**src/rtl/pong_pkg.sv**
```systemverilog
// Shared Pong definitions: playfield defaults, difficulty codes and the
// computer-opponent FSM state type.
// Ports: none (package).
package pong_pkg;

  // Playfield defaults shared by the player paddle, AI paddle and renderer.
  localparam int unsigned Y_MAX_DEFAULT    = 480;
  localparam int unsigned PADDLE_H_DEFAULT = 64;

  // Width of the tick / reaction counters; wide enough for the largest
  // reaction delay (6,000,000 cycles).
  localparam int unsigned CNT_W = 24;

  typedef logic [1:0] diff_t;

  localparam diff_t DIFF_OFF  = 2'b00;
  localparam diff_t DIFF_EASY = 2'b01;
  localparam diff_t DIFF_MED  = 2'b10;
  localparam diff_t DIFF_HARD = 2'b11;

  typedef enum logic [1:0] {
    IDLE     = 2'd0,
    REACT    = 2'd1,
    TRACK    = 2'd2,
    RECENTER = 2'd3
  } ai_state_t;

endpackage

```
**src/rtl/ai_rate_table.sv**
```systemverilog
// Difficulty lookup for the AI paddle: maps diff to the number of clock
// cycles per 1 px step and the reaction delay applied before tracking.
// Ports:
//   diff          in   difficulty code (00 = off, 01 easy, 10 med, 11 hard)
//   ticks_per_px  out  cycles per pixel step
//   react_cycles  out  reaction delay in cycles
module ai_rate_table
  import pong_pkg::*;
#(
  parameter int unsigned TICKS_EASY = 80000,
  parameter int unsigned TICKS_MED  = 40000,
  parameter int unsigned TICKS_HARD = 20000,
  parameter int unsigned REACT_EASY = 6000000,
  parameter int unsigned REACT_MED  = 3000000,
  parameter int unsigned REACT_HARD = 0
) (
  input  diff_t            diff,
  output logic [CNT_W-1:0] ticks_per_px,
  output logic [CNT_W-1:0] react_cycles
);

  // Select the rate pair for the current difficulty.
  always_comb begin
    ticks_per_px = CNT_W'(TICKS_EASY);
    react_cycles = CNT_W'(REACT_EASY);
    case (diff)
      DIFF_EASY: begin
        ticks_per_px = CNT_W'(TICKS_EASY);
        react_cycles = CNT_W'(REACT_EASY);
      end
      DIFF_MED: begin
        ticks_per_px = CNT_W'(TICKS_MED);
        react_cycles = CNT_W'(REACT_MED);
      end
      DIFF_HARD: begin
        ticks_per_px = CNT_W'(TICKS_HARD);
        react_cycles = CNT_W'(REACT_HARD);
      end
      default: begin
        // AI off: the paddle is frozen, so the values are never used.
        ticks_per_px = CNT_W'(TICKS_EASY);
        react_cycles = CNT_W'(REACT_EASY);
      end
    endcase
  end

endmodule

```
**src/rtl/ai_paddle_tracker.sv**
```systemverilog
// Computer opponent for Pong. Owns the paddle position, follows the ball at
// a per-difficulty speed after a reaction delay, ignores small errors
// (dead-zone) and drifts back to the centre while the ball travels away.
// Ports:
//   clk          in   system clock
//   reset        in   asynchronous active-low reset
//   game_on      in   1 = play running, 0 = freeze
//   diff         in   difficulty (00 off/hold, 01 easy, 10 med, 11 hard)
//   ball_y       in   ball centre y in px (y grows downward)
//   ball_toward  in   1 = ball travelling toward this paddle
//   position     out  paddle top edge y in px
//   moving_up    out  last evaluation stepped the paddle up
//   moving_down  out  last evaluation stepped the paddle down
module ai_paddle_tracker
  import pong_pkg::*;
#(
  parameter int unsigned Y_MAX      = Y_MAX_DEFAULT,
  parameter int unsigned PADDLE_H   = PADDLE_H_DEFAULT,
  parameter int unsigned POS_W      = 10,
  parameter int unsigned DEADZONE   = 4,
  parameter int unsigned TICKS_EASY = 80000,
  parameter int unsigned TICKS_MED  = 40000,
  parameter int unsigned TICKS_HARD = 20000,
  parameter int unsigned REACT_EASY = 6000000,
  parameter int unsigned REACT_MED  = 3000000,
  parameter int unsigned REACT_HARD = 0
) (
  input  logic             clk,
  input  logic             reset,
  input  logic             game_on,
  input  diff_t            diff,
  input  logic [POS_W-1:0] ball_y,
  input  logic             ball_toward,
  output logic [POS_W-1:0] position,
  output logic             moving_up,
  output logic             moving_down
);

  // Two extra bits: one for sign, one so ball_y minus paddle centre never
  // overflows.
  localparam int unsigned ERR_W = POS_W + 2;

  localparam logic [POS_W-1:0] CENTER_POS = POS_W'((Y_MAX - PADDLE_H) / 2);
  localparam logic [POS_W-1:0] PMAX_POS   = POS_W'(Y_MAX - PADDLE_H);
  localparam logic [POS_W-1:0] POS_ZERO   = POS_W'(0);
  localparam logic [POS_W-1:0] POS_ONE    = POS_W'(1);
  localparam logic [ERR_W-1:0] HALF_H     = ERR_W'(PADDLE_H / 2);
  localparam logic signed [ERR_W-1:0] DZ_POS = ERR_W'(DEADZONE);
  localparam logic signed [ERR_W-1:0] DZ_NEG = -(ERR_W'(DEADZONE));
  localparam logic [CNT_W-1:0] CNT_ZERO = CNT_W'(0);
  localparam logic [CNT_W-1:0] CNT_ONE  = CNT_W'(1);

  logic [CNT_W-1:0] ticks_per_px;
  logic [CNT_W-1:0] react_cycles;

  ai_rate_table #(
    .TICKS_EASY (TICKS_EASY),
    .TICKS_MED  (TICKS_MED),
    .TICKS_HARD (TICKS_HARD),
    .REACT_EASY (REACT_EASY),
    .REACT_MED  (REACT_MED),
    .REACT_HARD (REACT_HARD)
  ) u_rate_table (
    .diff         (diff),
    .ticks_per_px (ticks_per_px),
    .react_cycles (react_cycles)
  );

  ai_state_t        state_q, state_d;
  logic [CNT_W-1:0] tick_q, tick_d;
  logic [CNT_W-1:0] react_q, react_d;
  logic [POS_W-1:0] position_q, position_d;
  logic             moving_up_q, moving_up_d;
  logic             moving_down_q, moving_down_d;
  diff_t            diff_prev_q, diff_prev_d;

  logic                    run_ok;
  logic [ERR_W-1:0]        paddle_mid;
  logic signed [ERR_W-1:0] err;
  logic                    want_up, want_down;
  logic                    step_up, step_down;

  assign run_ok = game_on && (diff != DIFF_OFF);

  // State register.
  always_ff @(posedge clk or negedge reset) begin
    if (!reset) begin
      state_q <= IDLE;
    end else begin
      state_q <= state_d;
    end
  end

  // Next-state logic; game_on=0 or AI off overrides everything.
  always_comb begin
    state_d = state_q;
    if (!run_ok) begin
      state_d = IDLE;
    end else begin
      case (state_q)
        IDLE: begin
          if (ball_toward) state_d = REACT;
          else             state_d = RECENTER;
        end
        REACT: begin
          if (react_q == CNT_ZERO) state_d = TRACK;
          else                     state_d = REACT;
        end
        TRACK: begin
          if (!ball_toward) state_d = RECENTER;
          else              state_d = TRACK;
        end
        RECENTER: begin
          if (ball_toward) state_d = REACT;
          else             state_d = RECENTER;
        end
        default: state_d = IDLE;
      endcase
    end
  end

  // Tracking error against the paddle centre, plus the wanted direction
  // for the current state.
  always_comb begin
    paddle_mid = {2'b00, position_q} + HALF_H;
    err        = $signed({2'b00, ball_y}) - $signed(paddle_mid);
    want_up    = 1'b0;
    want_down  = 1'b0;
    if (state_q == TRACK) begin
      want_down = (err > DZ_POS);
      want_up   = (err < DZ_NEG);
    end else if (state_q == RECENTER) begin
      want_down = (position_q < CENTER_POS);
      want_up   = (position_q > CENTER_POS);
    end else begin
      want_up   = 1'b0;
      want_down = 1'b0;
    end
    // Clamp: a step that would leave [0, PMAX] is dropped, never wrapped.
    step_down = want_down && (position_q < PMAX_POS);
    step_up   = want_up && (position_q > POS_ZERO);
  end

  // Datapath next values: reaction counter, tick counter, position, flags.
  always_comb begin
    diff_prev_d   = diff;
    react_d       = react_q;
    tick_d        = tick_q;
    position_d    = position_q;
    moving_up_d   = moving_up_q;
    moving_down_d = moving_down_q;

    // Reaction delay is re-armed on every entry into REACT.
    if ((state_d == REACT) && (state_q != REACT)) begin
      react_d = react_cycles;
    end else if ((state_q == REACT) && (react_q != CNT_ZERO)) begin
      react_d = react_q - CNT_ONE;
    end else begin
      react_d = react_q;
    end

    if (!run_ok || ((state_q != TRACK) && (state_q != RECENTER))) begin
      tick_d        = CNT_ZERO;
      moving_up_d   = 1'b0;
      moving_down_d = 1'b0;
    end else if (diff != diff_prev_q) begin
      // Restart the step period so the new rate starts from a clean count.
      tick_d = CNT_ZERO;
    end else if ((tick_q + CNT_ONE) >= ticks_per_px) begin
      // Terminal count: evaluate once and step at most 1 px.
      tick_d        = CNT_ZERO;
      moving_up_d   = step_up;
      moving_down_d = step_down;
      if (step_down) begin
        position_d = position_q + POS_ONE;
      end else if (step_up) begin
        position_d = position_q - POS_ONE;
      end else begin
        position_d = position_q;
      end
    end else begin
      tick_d = tick_q + CNT_ONE;
    end
  end

  // Datapath registers.
  always_ff @(posedge clk or negedge reset) begin
    if (!reset) begin
      tick_q        <= CNT_ZERO;
      react_q       <= CNT_ZERO;
      position_q    <= CENTER_POS;
      moving_up_q   <= 1'b0;
      moving_down_q <= 1'b0;
      diff_prev_q   <= DIFF_OFF;
    end else begin
      tick_q        <= tick_d;
      react_q       <= react_d;
      position_q    <= position_d;
      moving_up_q   <= moving_up_d;
      moving_down_q <= moving_down_d;
      diff_prev_q   <= diff_prev_d;
    end
  end

  assign position    = position_q;
  assign moving_up   = moving_up_q;
  assign moving_down = moving_down_q;

endmodule

```
**config.mk**
```make
export PLATFORM = asap7
export DESIGN_NAME = ai_paddle_tracker
export DESIGN_NICKNAME = d
export VERILOG_FILES = /design/src/rtl/pong_pkg.sv /design/src/rtl/ai_rate_table.sv /design/src/rtl/ai_paddle_tracker.sv
export SDC_FILE = /design/constraint.sdc
export NUM_CORES = 1
export LEC_CHECK = 0
export ABC_CLOCK_PERIOD_IN_PS = 1300
export BUFFER_PORTS_ARGS = -buffer_cell BUFx4_ASAP7_75t_R
export CELL_PAD_IN_SITES_DETAIL_PLACEMENT = 0
export CELL_PAD_IN_SITES_GLOBAL_PLACEMENT = 2
export CORE_MARGIN = 0.75
export CORE_UTILIZATION = 35
export CORNER = TC
export CTS_CLUSTER_SIZE = 25
export DETAILED_ROUTE_END_ITERATION = 7
export GPL_TIMING_DRIVEN = 0
export PLACE_DENSITY_LB_ADDON = 0.1
export SETUP_SLACK_MARGIN = 15.0
export SYNTH_ARGS = -nofsm -noshare
export SYNTH_HDL_FRONTEND = slang
export SYNTH_SLANG_ARGS = --single-unit
```
**constraint.sdc**
```tcl
# times in ps, capacitances in fF
create_clock -name clk -period 1300 [get_ports clk]
set_input_delay 65 -clock clk [delete_from_list [all_inputs] [get_ports clk]]
set_output_delay 65 -clock clk [all_outputs]
set_load 1 [all_outputs]
```
**asap7_excerpts/config.mk**
```make
# Excerpt of asap7/config.mk
# The design's config.mk overrides what is set with ?=.
export DONT_USE_CELLS          = *x1p*_ASAP7* *xp*_ASAP7*
export DONT_USE_CELLS          += SDF* ICG*
export MIN_ROUTING_LAYER       ?= M2
export MIN_CLK_ROUTING_LAYER   ?= M4
export MAX_ROUTING_LAYER       ?= M7
```
**asap7_excerpts/tech.lef**
```lef
# Excerpt of asap7/lef/asap7_tech_1x_201209.lef
LAYER M2
  TYPE ROUTING ;
  DIRECTION HORIZONTAL ;
  WIDTH 0.018 ;
  PITCH 0.045 0.036 ;
END M2
LAYER M3
  TYPE ROUTING ;
  DIRECTION VERTICAL ;
  PITCH 0.036 ;
  WIDTH 0.018 ;
END M3
LAYER M4
  TYPE ROUTING ;
  DIRECTION HORIZONTAL ;
  PITCH 0.048 ;
  WIDTH 0.024 ;
END M4
LAYER M5
  TYPE ROUTING ;
  DIRECTION VERTICAL ;
  PITCH 0.048 ;
  WIDTH 0.024 ;
END M5
LAYER M6
  TYPE ROUTING ;
  DIRECTION HORIZONTAL ;
  PITCH 0.064 ;
  WIDTH 0.032 ;
END M6
LAYER M7
  TYPE ROUTING ;
  DIRECTION VERTICAL ;
  PITCH 0.064 ;
  WIDTH 0.032 ;
  TYPE ROUTING ;
  DIRECTION VERTICAL ;
END M7
# Excerpt of asap7/lef/asap7sc7p5t_28_R_1x_220121a.lef
SITE asap7sc7p5t
  CLASS CORE ;
  SIZE 0.054 BY 0.270 ;
END asap7sc7p5t
```
**asap7_excerpts/setRC.tcl**
```tcl
# Excerpt of asap7/setRC.tcl
# Resistance in kohm and capacitance in fF, per um of wire. Final timing uses extracted values instead.
set_layer_rc -layer M2 -resistance 4.62311E-02 -capacitance 1.84542E-01
set_layer_rc -layer M3 -resistance 3.63251E-02 -capacitance 1.53955E-01
set_layer_rc -layer M4 -resistance 2.03083E-02 -capacitance 1.89434E-01
set_layer_rc -layer M5 -resistance 1.93005E-02 -capacitance 1.71593E-01
set_layer_rc -layer M6 -resistance 1.18619E-02 -capacitance 1.76146E-01
set_layer_rc -layer M7 -resistance 1.25311E-02 -capacitance 1.47030E-01
set_wire_rc -signal -resistance 3.23151E-02 -capacitance 1.73323E-01
set_wire_rc -clock -resistance 5.13971E-02 -capacitance 1.44549E-01
```
**asap7_excerpts/cells.lib**
```liberty
/* An excerpt, not the whole library; the values are those that the flow read. It holds, for a
   selection of cell families, the type with the most instances after synthesis of the first run.
   Some cells of the worst setup path after synthesis of the first run are included. Delay tables
   are given for some arcs of that path, cut to the rows and columns near its slews and loads. Of an
   arc's conditions, only those that set its delay on the path are kept. Units and nominal
   conditions, the same in each file, are given once. Everything else is left out. */
/* asap7/lib/NLDM/asap7sc7p5t_AO_RVT_TT_nldm_211120.lib.gz */
library (asap7sc7p5t_AO_RVT_TT_nldm_211120) {
  delay_model : table_lookup;
  capacitive_load_unit (1,ff);
  leakage_power_unit : "1pW";
  time_unit : "1ps";
  voltage_unit : "1V";
  nom_temperature : 25;
  nom_voltage : 0.7;
  operating_conditions (PVT_0P7V_25C) {
    process : 1;
    temperature : 25;
    voltage : 0.7;
  }
  lu_table_template (delay_template_7x7_x1) {
    variable_1 : input_net_transition;
    variable_2 : total_output_net_capacitance;
  }
  cell (AO21x1_ASAP7_75t_R) {
    area : 0.08748;
    leakage_power () {
      value : 121.333;
    }
    pin (Y) {
      direction : output;
      function : "(A1 * A2) + (B)";
    }
    pin (A1) {
      direction : input;
      capacitance : 0.556025;
    }
    pin (A2) {
      direction : input;
      capacitance : 0.57002;
    }
    pin (B) {
      direction : input;
      capacitance : 0.570737;
    }
  }
  cell (AO221x1_ASAP7_75t_R) {
    area : 0.1458;
    pin (Y) {
      direction : output;
      function : "(A1 * A2) + (B1 * B2) + (C)";
      timing () {
        related_pin : "B2";
        timing_sense : positive_unate;
        timing_type : combinational;
        when : "(A1 * !A2 * B1 * !C)";
        cell_fall (delay_template_7x7_x1) {
          index_1 ("10, 20");
          index_2 ("0.72, 1.44");
          values ( \
            "28.7274, 32.323", \
            "31.5795, 35.1808" \
          );
        }
      }
    }
    pin (A1) {
      direction : input;
      capacitance : 0.47191;
    }
    pin (A2) {
      direction : input;
      capacitance : 0.437606;
    }
    pin (B1) {
      direction : input;
      capacitance : 0.517836;
    }
    pin (B2) {
      direction : input;
      capacitance : 0.484954;
    }
    pin (C) {
      direction : input;
      capacitance : 0.481658;
    }
  }
}
/* asap7/lib/NLDM/asap7sc7p5t_INVBUF_RVT_TT_nldm_220122.lib.gz */
library (asap7sc7p5t_INVBUF_RVT_TT_nldm_211120) {
  lu_table_template (delay_template_7x7_x1) {
    variable_1 : input_net_transition;
    variable_2 : total_output_net_capacitance;
  }
  cell (BUFx2_ASAP7_75t_R) {
    area : 0.0729;
    pin (Y) {
      direction : output;
      function : "A";
      timing () {
        related_pin : "A";
        timing_sense : positive_unate;
        timing_type : combinational;
        cell_fall (delay_template_7x7_x1) {
          index_1 ("5, 10, 20");
          index_2 ("2.88, 5.76, 11.52, 23.04");
          values ( \
            "21.5177, 26.7805, 36.4587, 55.2937", \
            "23.2247, 28.4881, 38.1668, 57.0363", \
            "26.8191, 32.0155, 41.7962, 60.6564" \
          );
        }
      }
    }
    pin (A) {
      direction : input;
      capacitance : 0.534279;
    }
  }
  cell (INVx1_ASAP7_75t_R) {
    area : 0.04374;
    leakage_power () {
      value : 51.1588;
    }
    pin (Y) {
      direction : output;
      function : "!A";
      timing () {
        related_pin : "A";
        timing_sense : negative_unate;
        timing_type : combinational;
        cell_fall (delay_template_7x7_x1) {
          index_1 ("40, 80, 160");
          index_2 ("1.44, 2.88");
          values ( \
            "17.8226, 24.5832", \
            "23.7179, 33.1966", \
            "31.2389, 44.3655" \
          );
        }
      }
    }
    pin (A) {
      direction : input;
      capacitance : 0.619928;
    }
  }
}
/* asap7/lib/NLDM/asap7sc7p5t_SEQ_RVT_TT_nldm_220123.lib */
library (asap7sc7p5t_SEQ_RVT_TT_nldm_220123) {
  lu_table_template (delay_template_7x7) {
    variable_1 : input_net_transition;
    variable_2 : total_output_net_capacitance;
  }
  cell (DFFASRHQNx1_ASAP7_75t_R) {
    area : 0.37908;
    leakage_power () {
      value : 288.555;
    }
    pin (QN) {
      direction : output;
      function : "IQN";
      timing () {
        related_pin : "CLK";
        timing_sense : non_unate;
        timing_type : rising_edge;
        cell_fall (delay_template_7x7) {
          index_1 ("5, 10");
          index_2 ("0.72, 1.44");
          values ( \
            "52.3163, 58.133", \
            "54.0278, 59.8579" \
          );
        }
      }
    }
    pin (CLK) {
      direction : input;
      capacitance : 0.462899;
    }
    pin (D) {
      direction : input;
      capacitance : 0.561679;
    }
    pin (RESETN) {
      direction : input;
      capacitance : 0.73979;
    }
    pin (SETN) {
      direction : input;
      capacitance : 1.07945;
    }
    ff (IQN,IQNN) {
      clear : "!SETN";
      clocked_on : "CLK";
      next_state : "!D";
      preset : "!RESETN";
    }
  }
}
/* asap7/lib/NLDM/asap7sc7p5t_SIMPLE_RVT_TT_nldm_211120.lib.gz */
library (asap7sc7p5t_SIMPLE_RVT_TT_nldm_211120) {
  lu_table_template (delay_template_7x7_x1) {
    variable_1 : input_net_transition;
    variable_2 : total_output_net_capacitance;
  }
  cell (AND3x1_ASAP7_75t_R) {
    area : 0.08748;
    leakage_power () {
      value : 100.76;
    }
    pin (Y) {
      direction : output;
      function : "(A * B * C)";
    }
    pin (A) {
      direction : input;
      capacitance : 0.589755;
    }
    pin (B) {
      direction : input;
      capacitance : 0.553015;
    }
    pin (C) {
      direction : input;
      capacitance : 0.55229;
    }
  }
  cell (FAx1_ASAP7_75t_R) {
    area : 0.20412;
    pin (CON) {
      direction : output;
      function : "(!A * !B) + (!A * !CI) + (!B * !CI)";
      timing () {
        related_pin : "CI";
        timing_sense : negative_unate;
        timing_type : combinational;
        when : "(!A * B)";
        cell_rise (delay_template_7x7_x1) {
          index_1 ("5, 10");
          index_2 ("0.72, 1.44, 2.88, 5.76");
          values ( \
            "18.5292, 24.3588, 35.7799, 58.4032", \
            "20.0723, 25.8776, 37.3081, 60.1437" \
          );
        }
      }
    }
    pin (SN) {
      direction : output;
      function : "(A * B * !CI) + (A * !B * CI) + (!A * B * CI) + (!A * !B * !CI)";
    }
    pin (A) {
      direction : input;
      capacitance : 1.82696;
    }
    pin (B) {
      direction : input;
      capacitance : 1.99671;
    }
    pin (CI) {
      direction : input;
      capacitance : 1.49446;
    }
  }
  cell (NOR3x1_ASAP7_75t_R) {
    area : 0.16038;
    pin (Y) {
      direction : output;
      function : "(!A * !B * !C)";
      timing () {
        related_pin : "A";
        timing_sense : negative_unate;
        timing_type : combinational;
        cell_fall (delay_template_7x7_x1) {
          index_1 ("40, 80");
          index_2 ("0.72, 1.44");
          values ( \
            "17.0193, 21.0426", \
            "22.5826, 27.9896" \
          );
        }
      }
    }
    pin (A) {
      direction : input;
      capacitance : 1.31584;
    }
    pin (B) {
      direction : input;
      capacitance : 1.27821;
    }
    pin (C) {
      direction : input;
      capacitance : 1.2352;
    }
  }
  cell (OR5x1_ASAP7_75t_R) {
    area : 0.11664;
    pin (Y) {
      direction : output;
      function : "(A) + (B) + (C) + (D) + (E)";
      timing () {
        related_pin : "D";
        timing_sense : positive_unate;
        timing_type : combinational;
        cell_fall (delay_template_7x7_x1) {
          index_1 ("20, 40");
          index_2 ("0.72, 1.44, 2.88");
          values ( \
            "47.8468, 52.3726, 59.6515", \
            "51.3961, 55.9351, 63.1926" \
          );
        }
      }
    }
    pin (A) {
      direction : input;
      capacitance : 0.516661;
    }
    pin (B) {
      direction : input;
      capacitance : 0.469667;
    }
    pin (C) {
      direction : input;
      capacitance : 0.468006;
    }
    pin (D) {
      direction : input;
      capacitance : 0.468636;
    }
    pin (E) {
      direction : input;
      capacitance : 0.505944;
    }
  }
}
```
---- After elaboration in Yosys (flattened, before gate mapping) ----
Cells that the tools add are included.
word-level totals
  output and inout bits ................... 12
  memories ................................ 0
  input port bits ......................... 16
  bits in latches ......................... 0
  logic and storage cells ................. 75
  register bits ........................... 64
  bits in writable memories ............... 0
  bits in read-only memories .............. 0
operators by class
  shift operators ......................... 0
  eq/ne operators ......................... 11
  muxes and demuxes ....................... 24
  divide/modulo/power cells ............... 0
  $add $sub $neg .......................... 6
  magnitude comparators ................... 7
  bitwise gates (word level) .............. 2
  reductions and logical operators ........ 18
  multipliers ............................. 0
operator list
  operator                                                        count
  2-to-1 mux 24 bit                                               5
  one-hot mux 23 bit (2 select lines)                             1
  one-hot mux 17 bit (2 select lines)                             1
  adder 24 x 1 -> 24 bit, second input constant                   1
  greater-or-equal comparator 24 bit                              1
  logical NOT 24 bit                                              1
  nonzero test 24 bit                                             1
  subtractor 24 x 1 -> 24 bit, second input constant              1
  2-to-1 mux 10 bit                                               2
  greater-than comparator 12 x 4 -> 1 bit, second input constant  1
  less-than comparator 12 x 3 -> 1 bit, second input constant     1
  subtractor 10 x 11 -> 12 bit                                    1
  adder 10 x 6 -> 11 bit, second input constant                   1
  2-to-1 mux 1 bit                                                11
  adder 10 x 1 -> 10 bit, second input constant                   1
  greater-than comparator 10 x 1 -> 1 bit, second input constant  1
  greater-than comparator 10 x 8 -> 1 bit, second input constant  1
  less-than comparator 10 x 8 -> 1 bit, second input constant     1
  less-than comparator 10 x 9 -> 1 bit, second input constant     1
  subtractor 10 x 1 -> 10 bit, second input constant              1
  == test 2 bit, second input constant                            4
  nonzero test 2 bit                                              4
  logical AND 1 bit                                               6
  2-to-1 mux 2 bit                                                3
  12 further kinds                                                16

---- Logic depth before layout (Yosys ltp) ----
Gate-level depths: netlist of the first run.
  depth in word-level cells ............... 8
  mapped depth ............................ 19

---- Hierarchy ----
From an unflattened synthesis of the first run, not the netlist that was laid out.
unflattened totals
  cells, all modules ...................... 662
  area, all modules ....................... 84.710 um^2
by module, submodules not included
  module             instances  area an instance (um^2)  seq. area each (um^2)  cells each
  ai_paddle_tracker  1          81.006                   24.261                 612
  ai_rate_table      1          3.703                    0.000                  50

---- Worst setup path after synthesis of the first run ----
No wires, ideal clock.
  path type ............................... reg2reg
  from .................................... register position_q[4] (netlist: position[4])
  to ...................................... register position_q[6] (netlist: position[6])
  setup slack ............................. 602.8 ps
  period minus slack after synthesis ...... 697.2 ps
  data arrival time ....................... 671.7 ps
  setup time .............................. 25.5 ps
  stages on the path, launching flop included .. 19
  buffers on the path ..................... 2
  cells stage by stage .................... DFFASRHQNx1 > BUFx2 > INVx1 > FAx1 > INVx1 > NOR3x1 > OA33x2 > AO221x1 > XOR2x2 > OR5x1 > AO21x1 > BUFx6f > AND2x4 > FAx1 > INVx1 > OR5x1 > OR3x1 > AO22x2 > XNOR2x1
on the way
  cells in the longest elaborated chain, start to end .. 7
ends and longest elaborated chain
  element                                                                                                 line                                                text
  from (decl)                                                                                             ai_paddle_tracker.sv:72                             logic [POS_W-1:0] position_q, position_d;
  from (signal assigned)                                                                                  ai_paddle_tracker.sv:198                            position_q <= position_d;
  adder 10 x 6 -> 11 bit                                                                                  ai_paddle_tracker.sv:125                            paddle_mid = {2'b00, position_q} + HALF_H;
  subtractor 10 x 11 -> 12 bit                                                                            ai_paddle_tracker.sv:126                            err = $signed({2'b00, ball_y}) - $signed(paddle_mid);
  less-than comparator 12 x 3 -> 1 bit / greater-than comparator 12 x 4 -> 1 bit (equally long branches)  ai_paddle_tracker.sv:131, ai_paddle_tracker.sv:130
  2-to-1 mux 1 bit                                                                                        ai_paddle_tracker.sv:129                            if (state_q == TRACK) begin
  logical AND 1 bit, on equally long branches                                                             ai_paddle_tracker.sv:141, ai_paddle_tracker.sv:140
  nonzero test 2 bit (no source line)                                                                     --
  AND reduction 4 bit (no source line)                                                                    --
Parallel ways exist; a longest one is shown, timed or not. The select of a mux whose other input is x is not followed.
A chain may end at the register's enable or synchronous reset.

---- Final worst setup path of the first run ----
  from .................................... register position_q[4] (netlist: position[4])
  to ...................................... register position_q[8] (netlist: position[8])
The elaborated chain is that of the path after synthesis.

---- Cells and area after synthesis of the first run, for the excerpt's cell types ----
cells by type
  library cell                   count  area (um^2)
  DFFASRHQNx1                    57     21.608
  AND3x1                         38     3.324
  AO21x1                         36     3.149
  INVx1                          31     1.356
  BUFx2                          16     1.166
  OR5x1                          7      0.816
  AO221x1                        5      0.729
  NOR3x1                         4      0.642
  FAx1                           3      0.612
  types not in the excerpt (39)  275    31.537
  total                          472    64.939

---- Slew, load and delay along the worst setup path after synthesis of the first run ----
No wires, ideal clock.
start of the path
  path type ............................... reg2reg
  launch clock arrival .................... 0.0 ps
arc by arc
  library cell  timing arc  edges       input slew (ps)  fanout  output load (fF)  arc delay (ps)
  DFFASRHQNx1   CLK->QN     rise->fall  0.0              1       0.53              49.1
  BUFx2         A->Y        fall->fall  19.5             10      6.29              32.7
  INVx1         A->Y        fall->rise  25.5             6       7.11              39.8
  FAx1          B->SN       rise->fall  65.3             5       3.45              107.2
  INVx1         A->Y        fall->rise  75.8             3       3.04              38.5
  NOR3x1        A->Y        rise->fall  45.0             2       1.02              19.4
  OA33x2        B2->Y       fall->fall  24.0             3       1.62              41.7
  AO221x1       B2->Y       fall->fall  17.6             1       0.92              31.9
  XOR2x2        A->Y        fall->fall  13.6             2       0.93              27.4
  OR5x1         B->Y        fall->fall  10.2             2       1.53              46.4
  AO21x1        A2->Y       fall->fall  22.3             1       1.20              25.9
  BUFx6f        A->Y        fall->fall  13.0             8       7.00              21.8
  AND2x4        A->Y        fall->fall  12.7             3       2.54              21.7
  FAx1          CI->CON     fall->rise  9.4              3       1.73              28.0
  INVx1         A->Y        rise->fall  52.5             3       1.53              20.1
  OR5x1         D->Y        fall->fall  22.3             2       1.07              50.5
  OR3x1         C->Y        fall->fall  18.9             1       0.54              30.0
  AO22x2        B1->Y       fall->fall  11.2             1       1.52              28.2
  XNOR2x1       B->Y        fall->rise  12.3             1       0.56              11.4
at the end point
  data arrival time ....................... 671.7 ps
  required time ........................... 1,274.5 ps
  setup slack ............................. 602.8 ps

==> results.json, run 1 <==
{
  "fmax_ghz": 1.308,
  "viasPerCell": 6.839,
  "arrival_ps": 809,
  "ys_ff_latch": 57,
  "vias": 4575,
  "cts_tree": "built",
  "grt_setup_unrepaired": "false",
  "synth_ff_type": "DFFASRHQNx1",
  "finalPower_w": 0.0001354,
  "drcViolationCount": 0,
  "drv_cap": 0,
  "grt_pass1_vias": 4337,
  "holdCritStartpoint": "diff[1]",
  "use_m3_pct": 15.27,
  "switching_share_pct": 33.47,
  "crit_path_end_kind": "flip-flop",
  "grt_usage_pct": 7.266,
  "yosys.area_share.simple_pct": 27.93,
  "ys_types": 48,
  "routed_wl_um": 1304,
  "setup_violations": 0,
  "cellLeakagePower_nw": 58.35,
  "cts_sinks": 57,
  "finClkSkew_ps": 4.508,
  "clock_latency_ps": 63,
  "hold_class": "in2reg",
  "slew_headroom_pct": 54.24,
  "seqPwrFrac_pct": 39.5,
  "whs_ps": 12.68,
  "min_period_ps": 764.3,
  "path_clk_slew_ps": 21,
  "gr-total-overflow": 0,
  "io_buffers": 25,
  "fin_crit_sh_pct": 58.79,
  "cts_resized": 0,
  "drtAntennaViolNets": 0,
  "grt_first_pass_wirelength_um": 2101,
  "dp.cells": 653,
  "clockRootBuffer": "BUFx4",
  "finalInstanceArea_um2": 74.66,
  "antenna_cells": 0,
  "grt_max_degree": 58,
  "syn_avg_cell_area_um2": 0.1376,
  "fin_tns_setup_ps": 0,
  "synthArstFlopShare_pct": 100.0,
  "start_util_pct": 35.35,
  "cp-startpoint": "position[4]",
  "cts_buffers": 9,
  "post-cts-setup-buffers": 0,
  "syn_inst": 472,
  "place_area_um2": 72.86,
  "layout_common_cells": "57 x DFFASRHQNx1, 57 x TIEHIx1, 38 x AND3x1",
  "critPathKind": "reg2reg",
  "drive_above_1_share_pct": 34.80,
  "power.switching_w": 0.00004531,
  "hold_violations": 0,
  "synth_xor_area_share_pct": 11.56,
  "grt.m4_usage_pct": 1.566,
  "core_area_um2": 183.7,
  "fin_nets": 583,
  "synth_area_um2": 64.94,
  "area_growth_pct": 14.98,
  "r2r-start": "position[4]",
  "die_y_um": 15.12,
  "grt_most_used_layer": "M2",
  "clockPowerShare_pct": 32.0,
  "dieWidth_um": 15.12,
  "drtPass1Iterations": 3,
  "synthAdderAreaFrac_pct": 1.347,
  "maxSlewViolCount": 0,
  "wire_per_inst_um": 1.949,
  "cts_max_path_buffers": 2,
  "drt-initial-drc-count": 135,
  "crit_required_ps": 1345,
  "die_area_um2": 228.6,
  "start_kind": "flip-flop",
  "irDropWorstVdd_mv": 0.5427,
  "ctsHtreeMaxLevel": 3,
  "gr-usage-m2_pct": 16.45,
  "row_count": 50,
  "power_frac_comb_pct": 28.5,
  "outcome": "completed",
  "tightest_slew_ps": 146.4,
  "place_hpwl_um": 973.9,
  "p_per_area_mw_per_mm2": 1813,
  "gp_congestion": 0.5339,
  "synth_comb_area_leader": "simple AND/OR/NAND/NOR gates",
  "p_int_w": 0.00009001,
  "path_max_fanout": 10,
  "pin_count": 28,
  "ys_warn_count": 1,
  "synth_compound_area_share_pct": 20.50,
  "synth_seq_area_share_pct": 33.27,
  "ctsHoldBuffers": 0,
  "finalNonFillerCells": 669
}
==> sequential cells by signal, summed over array words and instances, names as in the netlist <==
register     flops
state_q          2
diff_prev_q      2
tick_q          17
moving_up        1
moving_down      1
position        10
react_q         24
==> worst max-delay path: stages (launching register included) <==
cell	delay, ps
DFFASRHQNx1	56
BUFx2	35
INVx1	43
FAx1	119
INVx1	49
NOR3x1	24
OA33x2	44
AO221x1	33
XOR2x2	28
OR5x1	50
AO21x1	28
BUFx6f	22
AND2x4	24
FAx1	33
INVx1	24
OR5x1	53
OR2x2	26
AO221x1	35
XNOR2x1	15
==> cell usage after synthesis, types with 3 or more instances <==
| cell | instances | area [µm²] |
|---|---|---|
| NOR2x1 | 21 | 1.837 |
| AND3x1 | 38 | 3.324 |
| OR4x1 | 6 | 0.6124 |
| FAx1 | 3 | 0.6124 |
| XNOR2x2 | 19 | 3.047 |
| DFFASRHQNx1 | 57 | 21.61 |
| NOR3x1 | 4 | 0.6415 |
| BUFx6f | 4 | 0.5832 |
| OA211x2 | 9 | 1.050 |
| AND5x1 | 3 | 0.3499 |
| OR3x1 | 22 | 1.925 |
| INVx1 | 31 | 1.356 |
| XNOR2x1 | 9 | 1.575 |
| AO221x1 | 5 | 0.7290 |
| AND4x1 | 15 | 1.531 |
| AND2x2 | 30 | 2.624 |
| NAND2x1 | 24 | 2.100 |
| OR5x1 | 7 | 0.8165 |
| OAI21x1 | 12 | 1.400 |
| AOI21x1 | 11 | 1.283 |
| BUFx3 | 4 | 0.3499 |
| BUFx2 | 16 | 1.166 |
| OR2x2 | 14 | 1.225 |
| AO22x2 | 6 | 0.8748 |
| XOR2x2 | 18 | 2.887 |
| AO21x1 | 36 | 3.149 |
| AOI211x1 | 3 | 0.5249 |
| OA21x2 | 18 | 1.837 |
==> layout make-up <==
type	count	area, µm²
Fill cell	947	109.0
Clock buffer	13	1.545
Tap cell	100	2.916
Tie cell	57	2.493
Clock inverter	3	0.2624
Timing Repair Buffer	25	2.552
Sequential cell	57	21.61
Inverter	31	1.356
Buffer	24	2.100
Multi-Input combinational cell	359	39.83
==> metrics by stage <==
step / setup WS [ps] / util (%)
3_5_place_dp: 532.9 / 39.66
2_1_floorplan: 602.8 / -
3_3_place_gp: 534.2 / 39.66
4_1_cts: 533.5 / 40.64
6_report: 535.7 / 40.64
5_1_grt: 499.4 / 40.64
==> power groups by stage <==
stage | clock network [W] | logic [W] | registers (W)
after global routing | 0.0000464 | 0.0000405 | 0.0000540
after global placement | 0 | 0.0000384 | 0.0000544
after detailed placement | 0 | 0.0000385 | 0.0000545
after floorplan | 0 | 0.0000332 | 0.0000535
final | 0.0000433 | 0.0000386 | 0.0000535
after CTS | 0.0000444 | 0.0000387 | 0.0000535
==> worst paths after layout <==
check | cells past startpoint | slack, ps | to
max | 18 | 536 | position[8]
min | 1 | 13 | diff_prev_q[1]
max in group asynchronous | 1 | 1208 | position[6]
min reg2reg | 1 | 56 | moving_down
min in group asynchronous | 1 | 25 | tick_q[10]
max reg2reg | 18 | 536 | position[8]
==> metal layers <==
layer | share of wire (%) | wire length, µm
M4 | 4.4 | 57
M2 | 41 | 540
M5 | 1.8 | 24
M3 | 52 | 682
M7 | 0 | 0
M6 | 0 | 0
==> cell families after synthesis <==
logic type	count (synthesis)
xor gates and xnor gates	46
and+or+nand+nor	193
other	1
adders and majority gates	5
DFF	57
buffers and inverters	55
AOI/OAI and AO/OA	115
Note: power is estimated with default switching activity, not from simulation.
==> inputs of run 2 (changes only) <==
Settings changed: ABC_AREA from default to 1, ABC_CLOCK_PERIOD_IN_PS 1300 to 730.
Clock period 1300 ps to 730 ps, I/O delays scaled along.
==> results.json, run 2 <==
{
  "grt_usage_pct": 6.686,
  "crit_path_end_kind": "flip-flop",
  "synthArstFlopShare_pct": 100.0,
  "synth_ff_type": "DFFASRHQNx1",
  "route.m3.wl_um": 705,
  "synth_comb_area_leader": "simple AND/OR/NAND/NOR gates",
  "synth_top_area_share_pct": 28.98,
  "grt_setup_unrepaired": "false",
  "cpMaxStageDelayCell": "DFFASRHQNx1",
  "clock_latency_ps": 64,
  "setup_violations": 0,
  "yosys.area_share.simple_pct": 30.74,
  "grt_pass1_vias": 4533,
  "maxSlewViolCount": 0,
  "outcome": "completed",
  "critPathMaxStageDelay_ps": 89,
  "yosysTopAreaCell": "DFFASRHQNx1",
  "drtPass1Iterations": 3,
  "fin_nets": 686,
  "core_area_um2": 208.6,
  "pin_count": 28,
  "min_period_ps": 612.9,
  "cts_tree": "built",
  "cellLeakagePower_nw": 69.13,
  "p_per_area_mw_per_mm2": 3913,
  "vias": 4701,
  "drive_above_1_share_pct": 33.33,
  "irDropWorstVdd_mv": 1.127,
  "finClkSkew_ps": 4.666,
  "setup_ws_ps": 117.1,
  "tightest_slew_ps": 170.5,
  "grt_max_degree": 58,
  "finalInstanceArea_um2": 84.90,
  "hold_violations": 0,
  "synth_compound_area_share_pct": 17.21,
  "path_clk_slew_ps": 21,
  "post-cts-setup-buffers": 0,
  "dr_wl_m4_um": 44,
  "area_growth_pct": 13.86,
  "synth_xor_area_share_pct": 13.24,
  "start_kind": "flip-flop",
  "cts_buffers": 9,
  "hold_class": "in2reg",
  "dieWidth_um": 16.10,
  "gr-total-overflow": 0,
  "top_register": "react_q",
  "synth_seq_area_share_pct": 28.98,
  "cts_sinks": 57,
  "die_area_um2": 259.0,
  "largest_reg_flops": 24,
  "drv_cap": 0,
  "fin_tns_setup_ps": 0,
  "cts_max_path_buffers": 2,
  "path_cells": "AND2x2, INVx1, FAx1, INVx1, AOI21x1, AOI21x1, XOR2x2, NAND3x1, NOR2x1, NAND3x1, OAI21x1, AOI21x1, BUFx3, FAx1, INVx1, AOI21x1, AOI21x1, OAI21x1, XOR2x2, AOI21x1",
  "grt_first_pass_wirelength_um": 2224,
  "drcViolationCount": 0,
  "drtAntennaViolNets": 0,
  "crit_required_ps": 778,
  "wire_per_inst_um": 1.724,
  "fmax_ghz": 1.631,
  "routed_wl_um": 1341,
  "critPathKind": "reg2reg",
  "ctsHoldBuffers": 4,
  "slew_headroom_pct": 46.71,
  "antenna_cells": 0,
  "synth_common_cells": "82 x INVx1, 62 x NAND2x1, 57 x DFFASRHQNx1",
  "die_y_um": 16.10,
  "viasPerCell": 6.042,
  "fin_crit_sh_pct": 83.96,
  "ys_warn_count": 1,
  "m2_length_um": 564,
  "critPathMostFrequentCell": "AOI21x1",
  "arrival_ps": 661,
  "ctsHtreeMaxLevel": 3,
  "final_common_cell": "INVx1",
  "ys_types": 45,
  "cts_resized": 0,
  "row_count": 53,
  "io_buffers": 27,
  "clockRootBuffer": "BUFx4",
  "critical_path_buf_inv_count": 4,
  "gp_congestion": 0.5456,
  "synth.area.top_cells": "DFFASRHQNx1 29%, XOR2x2 9.9%, NAND2x1 7.3%",
  "drt-initial-drc-count": 64,
  "place_hpwl_um": 1015,
  "synth_area_um2": 74.56,
  "pre_cts_ws_ps": 113.3,
  "place_area_um2": 82.86,
  "layout_common_cells": "82 x INVx1, 62 x NAND2x1, 57 x DFFASRHQNx1, 57 x TIEHIx1, 47 x NOR2x1",
  "crit_family": "compound AO/OA/AOI/OAI gates",
  "path_max_fanout": 10,
  "synthAdderAreaFrac_pct": 1.193,
  "synth.most_common_cell": "INVx1",
  "syn_inst": 568,
  "syn_avg_cell_area_um2": 0.1313,
  "start_util_pct": 35.74,
  "ys_ff_latch": 57
}
==> run 2: changes by cell type in the layout (fill, tap and decap cells not counted), moves of 26 or more <==
| cell | delta |
|---|---|
| INVx1 | +51 |
| NAND2x1 | +38 |
| NAND2x2 | +29 |
| NOR2x1 | +26 |
| OAI21x1 | +32 |
| XOR2x2 | +28 |
==> run 2: through the flow <==
step / hold WS [ps] / cells / util, % / power (W)
after floorplan: 9.832 / 624 / - / 0.0002452
after global placement: 50.09 / 757 / 39.71 / 0.0002589
after detailed placement: 50.09 / 757 / 39.71 / 0.0002603
after CTS: 1.158 / 777 / 40.66 / 0.0003355
after global routing: 0.8439 / 778 / 40.69 / 0.0003473
final: 4.346 / 778 / 40.69 / 0.0003322
==> run 2: power breakdown <==
group | total (W) | switching [W] | leakage, nW | internal [W]
Clock | 0.0000744 | 0.0000385 | 2.02 | 0.0000359
Sequential | 0.000105 | 0.0000168 | 8.77 | 0.0000885
Combinational | 0.000152 | 0.0000815 | 58.3 | 0.0000709
==> run 2: worst paths after layout <==
| path | cells after the start | startpoint | slack [ps] | to |
|---|---|---|---|---|
| max in group asynchronous | 2 | reset | 630 | position[7] |
| worst min-delay path | 2 | diff[1] | 4 | diff_prev_q[1] |
| worst max register to register | 20 | position[3] | 117 | position[8] |
| worst min register to register | 1 | moving_up | 56 | moving_up |
| worst max-delay path | 20 | position[3] | 117 | position[8] |
| min in group asynchronous | 2 | reset | 10 | position[5] |
==> run 2: logic make-up (layout without fill, tap and decap cells) <==
family	Yosys count	count (layout)
xor+xnor	61	61
other cells	1	57
flops	57	57
fa+ha+maj	5	5
simple gates	216	216
compound gates	117	117
buf+inv	111	159
==> run 2: cell type report <==
class	instances	area, µm²
fillers	1087	123.7
multi-input cells	399	46.51
flip-flops and latches	57	21.61
inverters	94	4.287
repair buffers	32	3.120
well taps	106	3.091
tie cells	57	2.493
plain buffers	17	2.114
clock buffers	12	1.371
clock inverters	4	0.3062
==> run 2: per-layer routing <==
metal	vias to the layer above	share of wire, %	track usage [%]
M1	1888	-	-
M2	2688	42	15.00
M3	91	53	14.07
M4	34	3.3	1.632
M5	0	1.9	1.635
M6	0	0	0
M7	-	0	0
==> run 2: worst reg2reg max path, stage delays in order, from the launching register on <==
cell and delay [ps]:
DFFASRHQNx1 89, AND2x2 41, INVx1 13, FAx1 83, INVx1 27, AOI21x1 15, AOI21x1 24, XOR2x2 35
NAND3x1 21, NOR2x1 19, NAND3x1 16, OAI21x1 13, AOI21x1 24, BUFx3 36, FAx1 24, INVx1 24
AOI21x1 18, AOI21x1 24, OAI21x1 14, XOR2x2 28, AOI21x1 12
